## src/rtl/if_stage.sv

```systemverilog
// Instruction-fetch stage: PC, loadable word-addressed instruction memory and the
// IF/ID pipeline register, with stall hold and branch redirect/bubble insertion.
module if_stage #(
    parameter int          IMEM_DEPTH = 64,
    parameter int          ADDR_BITS  = 6,
    parameter logic [31:0] RESET_PC   = 32'd0
) (
    input  logic                 clk,
    input  logic                 rst,
    input  logic                 freez,
    input  logic                 branch_taken,
    input  logic [31:0]          branch_addr,
    input  logic                 imem_we,
    input  logic [ADDR_BITS-1:0] imem_addr,
    input  logic [31:0]          imem_wdata,
    output logic [31:0]          instruction,
    output logic [31:0]          PCOut,
    output logic                 flushOut,
    output logic [15:0]          fetch_count,
    output logic [15:0]          flush_count
);

    localparam logic [31:0] PC_INIT = {RESET_PC[31:2], 2'b00};

    typedef enum logic [1:0] {
        MODE_NORMAL,
        MODE_STALL,
        MODE_REDIRECT
    } mode_e;

    logic [31:0] imem [IMEM_DEPTH];

    logic [31:0] pc_q, pc_d;
    logic [31:0] instr_q, instr_d;
    logic [31:0] pcout_q, pcout_d;
    logic        flush_q, flush_d;
    logic [15:0] fcnt_q, fcnt_d;
    logic [15:0] bcnt_q, bcnt_d;

    logic [ADDR_BITS-1:0] fetch_idx;
    logic                 fetch_in_range;
    logic [31:0]          fetch_word;
    logic [31:0]          pc_plus4;
    mode_e                mode;

    // Program load; not reset so contents survive a pipeline reset.
    always_ff @(posedge clk) begin
        if (rst && imem_we)
            imem[imem_addr] <= imem_wdata;
    end

    // Addresses past the end of memory fetch a NOP rather than aliasing.
    assign fetch_idx      = pc_q[ADDR_BITS+1:2];
    assign fetch_in_range = (pc_q[31:ADDR_BITS+2] == '0);
    assign fetch_word     = fetch_in_range ? imem[fetch_idx] : 32'd0;
    assign pc_plus4       = pc_q + 32'd4;

    always_comb begin
        mode = MODE_NORMAL;
        if (branch_taken)
            mode = MODE_REDIRECT;
        else if (freez)
            mode = MODE_STALL;
    end

    always_comb begin
        pc_d    = pc_q;
        instr_d = instr_q;
        pcout_d = pcout_q;
        flush_d = flush_q;
        fcnt_d  = fcnt_q;
        bcnt_d  = bcnt_q;
        unique case (mode)
            MODE_REDIRECT: begin
                pc_d    = {branch_addr[31:2], 2'b00};
                instr_d = 32'd0;
                pcout_d = 32'd0;
                flush_d = 1'b1;
                if (bcnt_q != 16'hFFFF)
                    bcnt_d = bcnt_q + 16'd1;
            end
            MODE_STALL: ;
            MODE_NORMAL: begin
                pc_d    = pc_plus4;
                instr_d = fetch_word;
                pcout_d = pc_plus4;
                flush_d = 1'b0;
                if (fcnt_q != 16'hFFFF)
                    fcnt_d = fcnt_q + 16'd1;
            end
            default: ;
        endcase
    end

    always_ff @(posedge clk or negedge rst) begin
        if (!rst) begin
            pc_q    <= PC_INIT;
            instr_q <= 32'd0;
            pcout_q <= 32'd0;
            flush_q <= 1'b0;
            fcnt_q  <= 16'd0;
            bcnt_q  <= 16'd0;
        end else begin
            pc_q    <= pc_d;
            instr_q <= instr_d;
            pcout_q <= pcout_d;
            flush_q <= flush_d;
            fcnt_q  <= fcnt_d;
            bcnt_q  <= bcnt_d;
        end
    end

    assign instruction = instr_q;
    assign PCOut       = pcout_q;
    assign flushOut    = flush_q;
    assign fetch_count = fcnt_q;
    assign flush_count = bcnt_q;

endmodule

```

## config.mk

```make
export PLATFORM = ihp-sg13g2
export DESIGN_NAME = if_stage
export DESIGN_NICKNAME = d
export VERILOG_FILES = /design/src/rtl/if_stage.sv
export SDC_FILE = /design/constraint.sdc
export NUM_CORES = 2
export LEC_CHECK = 0
export ABC_AREA = 1
export BUFFER_PORTS_ARGS = -buffer_cell sg13g2_buf_2
export CORE_MARGIN = 25
export CORE_UTILIZATION = 61
export DETAILED_ROUTE_END_ITERATION = 8
export PLACE_DENSITY = 0.88
export SYNTH_ARGS = -nofsm -noshare
export SYNTH_HDL_FRONTEND = slang
export SYNTH_SLANG_ARGS = --single-unit
```

## constraint.sdc

```tcl
create_clock -name clk -period 2.8 [get_ports clk]
set_clock_uncertainty 0.1 [all_clocks]
set_input_delay 0.28 -clock clk [delete_from_list [all_inputs] [get_ports clk]]
set_output_delay 0.28 -clock clk [all_outputs]
set_load 0.02 [all_outputs]
```

==> impl_results.md <==
- CP Data Required Time: 3010 ps
- Root Driver: buf_16
- Failing checks: max-fanout violations
- Critical Path AT: 2980 ps
- WL Metal2: 226 mm
- Site Rows: ~140
- Max-cap viol count: 0
- Die Y-Extent: 597 um
- Hold crit path type: in2reg
- Remaining DRCs: 0
- Buffer and inverter count on the worst path: 6
- Die Area: 356,000 sq um
- Period utilization: a little over nine tenths
- Tap cells: 0
- Net Sw Power: about 16,000 uW
- Core Region: 297,000 sq um
- Layout net count: ~15,000
- Synth Cell Area: roughly 180,000 sq um
- Avg Inst Size Synth: 16.3 sq um
- Share of layout cells above drive strength 1: 5.94%
- Hold Path End: imem[16][8]
- Global Route Usage Sum: 18.5%
- R2R Setup Slk: roughly 32 ps
- Unrepaired setup endpoints after global routing: yes
- Commonest register cell after synthesis: dfrbpq_1
- Port Buf Inserts: 167
- Area of the multi-input gates: 65,400 sq um
- Peak Freq: 361 MHz
- Status: finished with violations
- CTS Buf Count: 353
- Antenna-violating nets left: 0
- Cells after synthesis: 11,205
- Worst hold path startpoint: imem_wdata[8]
- Initial antenna violation count: 0
- Sw Ratio: 19.4%
- H-tree depth: 6
- Register bit count reported by yosys: ~2,200
- CP Cell Sequence: buf_2 > inv_1 > nor2_1 > buf_2 > buf_2 > buf_2 > buf_1 > a21oi_1 > a221oi_1 > nor2_1 > nor3_1 > a21oi_1 > o21ai_1
- First-pass GRT wire length: ~770 mm
- Initial Utilization: 61.3%
- Biggest area consumer among synthesized cells: dfrbpq_1
- Top cell type's share of synthesized area: about three fifths
- Clock sinks: 2,173
- Aggregate global routing overflow: 0
- RePlAce Congestion: 0.534
- Clk Latency, worst-skew pair: between 400 and 500 ps
- Post-synthesis sequential area ratio: between 50% and 60%
- Slew HR: ~70%
- Crit-path leading delay family: buffers and inverters
- DR WL Metal3: 215 mm
- Most Frequent Cell on Critical Path: buf_2
- Pleak: 6.42 uW
- VDD IR max: 0.0151 V
- Int Pwr: between 60,000 and 70,000 uW
- Critical-path top delay cell: buf_2
- Clk slew on worst S/H paths: 30 ps
- Final wirelength: 533 mm
- Endpoints failing hold: 0
- Post-layout min period: 2770 ps
- Metal4 WL: 87.6 mm
- Worst-margin pin slew: 761 ps
- Bufs on Longest Clock Path: 4
- CTS tree: done
- Die W: 597 um
- Vias in the first global route: 93,383
- Synth unique cells: 38
- Setup TNS Final: 0 ps
- Critical path capture point type: flip-flop
- Fillcell total: 10,868
- Largest net degree at the start of global routing: 17
- Type of origin of the critical path: flip-flop
- Via count: 101,075
- CP max FO: 8
- Clk network pwr share: 36.6%
- Layout area overhead: 22.5%
- Max-fanout violation count: 1
- DR iter-0 viols: 12,039
- 1st-pass router iterations: 6
- Synth top area cells: dfrbpq_1, o21ai_1, nand2_1, buf_1, a21oi_1
- Setup CP Type: reg2reg
- R2R Path Start: pc_q[3]
- Wirelength per Cell: around 37 um
- Hold Path Depth: 3
- Pwr Total: 85,100 uW
- Pwr per Cell Area: 381 nW/um^2
- Comb pwr share: under 10%
- Final setup violation count: 0
- RR Endpoint: instruction[25]
- Sequential share of power: a little over half
- Hold Slack: 154 ps
- Reg area: 106,000 sq um
- Detailed Place HPWL: 369 mm
- CP max stage delay: ~250 ps
- IO Pins: 172
- Max Slew Vio Count: 0
- Max Used Layer: Metal5
- Via/cell ratio: 6.96
- Worst Reg-to-Reg Cells: 13
- YS warnings: 1
## synthesized netlist by cell type (2+ instances only)
master,number
a21o_1,56
a21oi_1,591
a221oi_1,103
a22oi_1,212
and2_1,11
and3_1,6
buf_1,1111
buf_2,7
buf_4,6
buf_8,4
dfrbpq_1,2173
inv_1,403
mux2_1,61
nand2_1,2458
nand2_2,6
nand2b_1,465
nand3_1,536
nand3b_1,10
nand4_1,46
nor2_1,181
nor2_2,2
nor2b_1,67
nor3_1,93
nor3_2,10
nor4_1,34
o21ai_1,2519
or3_1,2
xnor2_1,21
xor2_1,2
## power by group through the flow
stage / Combinational, uW / Clock, uW / Sequential [uW]
5_1_grt: 7990 / 31900 / 46600
4_1_cts: 7070 / 30700 / 46400
6_report: 7460 / 31100 / 46500
3_3_place_gp: 6480 / 0 / 46600
2_1_floorplan: 4190 / 0 / 46400
3_5_place_dp: 6770 / 0 / 46700
## worst min-delay path: cells and delay by family
family                 cells  cell delay, ps
buffers and inverters      2             230
AOI/OAI and AO/OA          1             130
## timing repair
action                     in CTS  in global routing
setup buffers                   1                 11
hold endpoints to repair       46                  0
setup endpoints to repair      14                 19
hold buffers                   38                  0
pin swaps                       2                  7
gates resized for setup         3                  8
## metal layers
| layer | up-vias | global-route usage, % |
|---|---|---|
| Metal5 | - | 0.171 |
| Metal4 | 512 | 5.62 |
| Metal3 | 9625 | 27.2 |
| Metal2 | 46946 | 43.0 |
| Metal1 | 43992 | - |
## sequential cells by signal (all words and copies together), names as in the netlist
name	flops
flush_count	16
flushOut	1
fetch_count	16
imem	2048
PCOut	30
instruction	32
pc_q	30
## placed cells by master, fill, tap and decap left out, types with 353 or more instances in the layout
cell,synthesis,layout
o21ai_1,2519,2519
nand2_1,2458,2458
dfrbpq_1,2173,2172
tiehi,1,2048
buf_1,1111,1516
a21oi_1,591,591
nand3_1,536,536
nand2b_1,465,465
inv_1,403,404
buf_16,1,402
buf_2,7,353
## cell families (layout without fill, tap and decap cells)
group                  count (synthesis)  after routing  share of synthesized area (%)
other                                  2           2051                        0.00796
XOR/XNOR                              23             23                          0.183
multiplexers                          61             61                          0.607
AO/OA/AOI/OAI                       3482           3482                           17.9
buffers and inverters               1534           2797                           5.80
AND/OR/NAND/NOR                     3930           3930                           17.1
flip-flops                          2173           2173                           58.4
## area by class of cell
class	instances	area share, %
Clock buffer	401	8.14
Sequential cell	2173	47.7
Antenna cell	1	0.00244
Clock inverter	2	0.00569
Tie cell	2050	6.66
Multi-Input combinational cell	7496	29.3
Timing Repair Buffer	1989	7.28
Inverter	405	0.993
## metrics by stage
step | worst slack [ps] | std cells | area, sq um | utilization (%)
floorplan | 695 | 13253 | 197000 | -
global placement | -94.6 | 14063 | 204000 | 68.7
detailed placement | -248 | 14063 | 204000 | 68.7
CTS | 44.1 | 14505 | 223000 | 75.1
global route | -63.9 | 14516 | 223000 | 75.1
finish | 31.6 | 14517 | 223000 | 75.1
## how the worst max path moves through the flow
stage	startpoint	to	slack, ps	depth (start not counted)
2_1_floorplan	pc_q[3]	pc_q[28]	690	20
3_3_place_gp	pc_q[2]	instruction[29]	-90	14
3_5_place_dp	pc_q[2]	pc_q[31]	-250	14
4_1_cts	pc_q[2]	pc_q[31]	40	15
5_1_grt	pc_q[2]	pc_q[29]	-60	16
6_report	pc_q[3]	instruction[25]	30	13
Note: power is estimated with default switching activity, not from simulation.
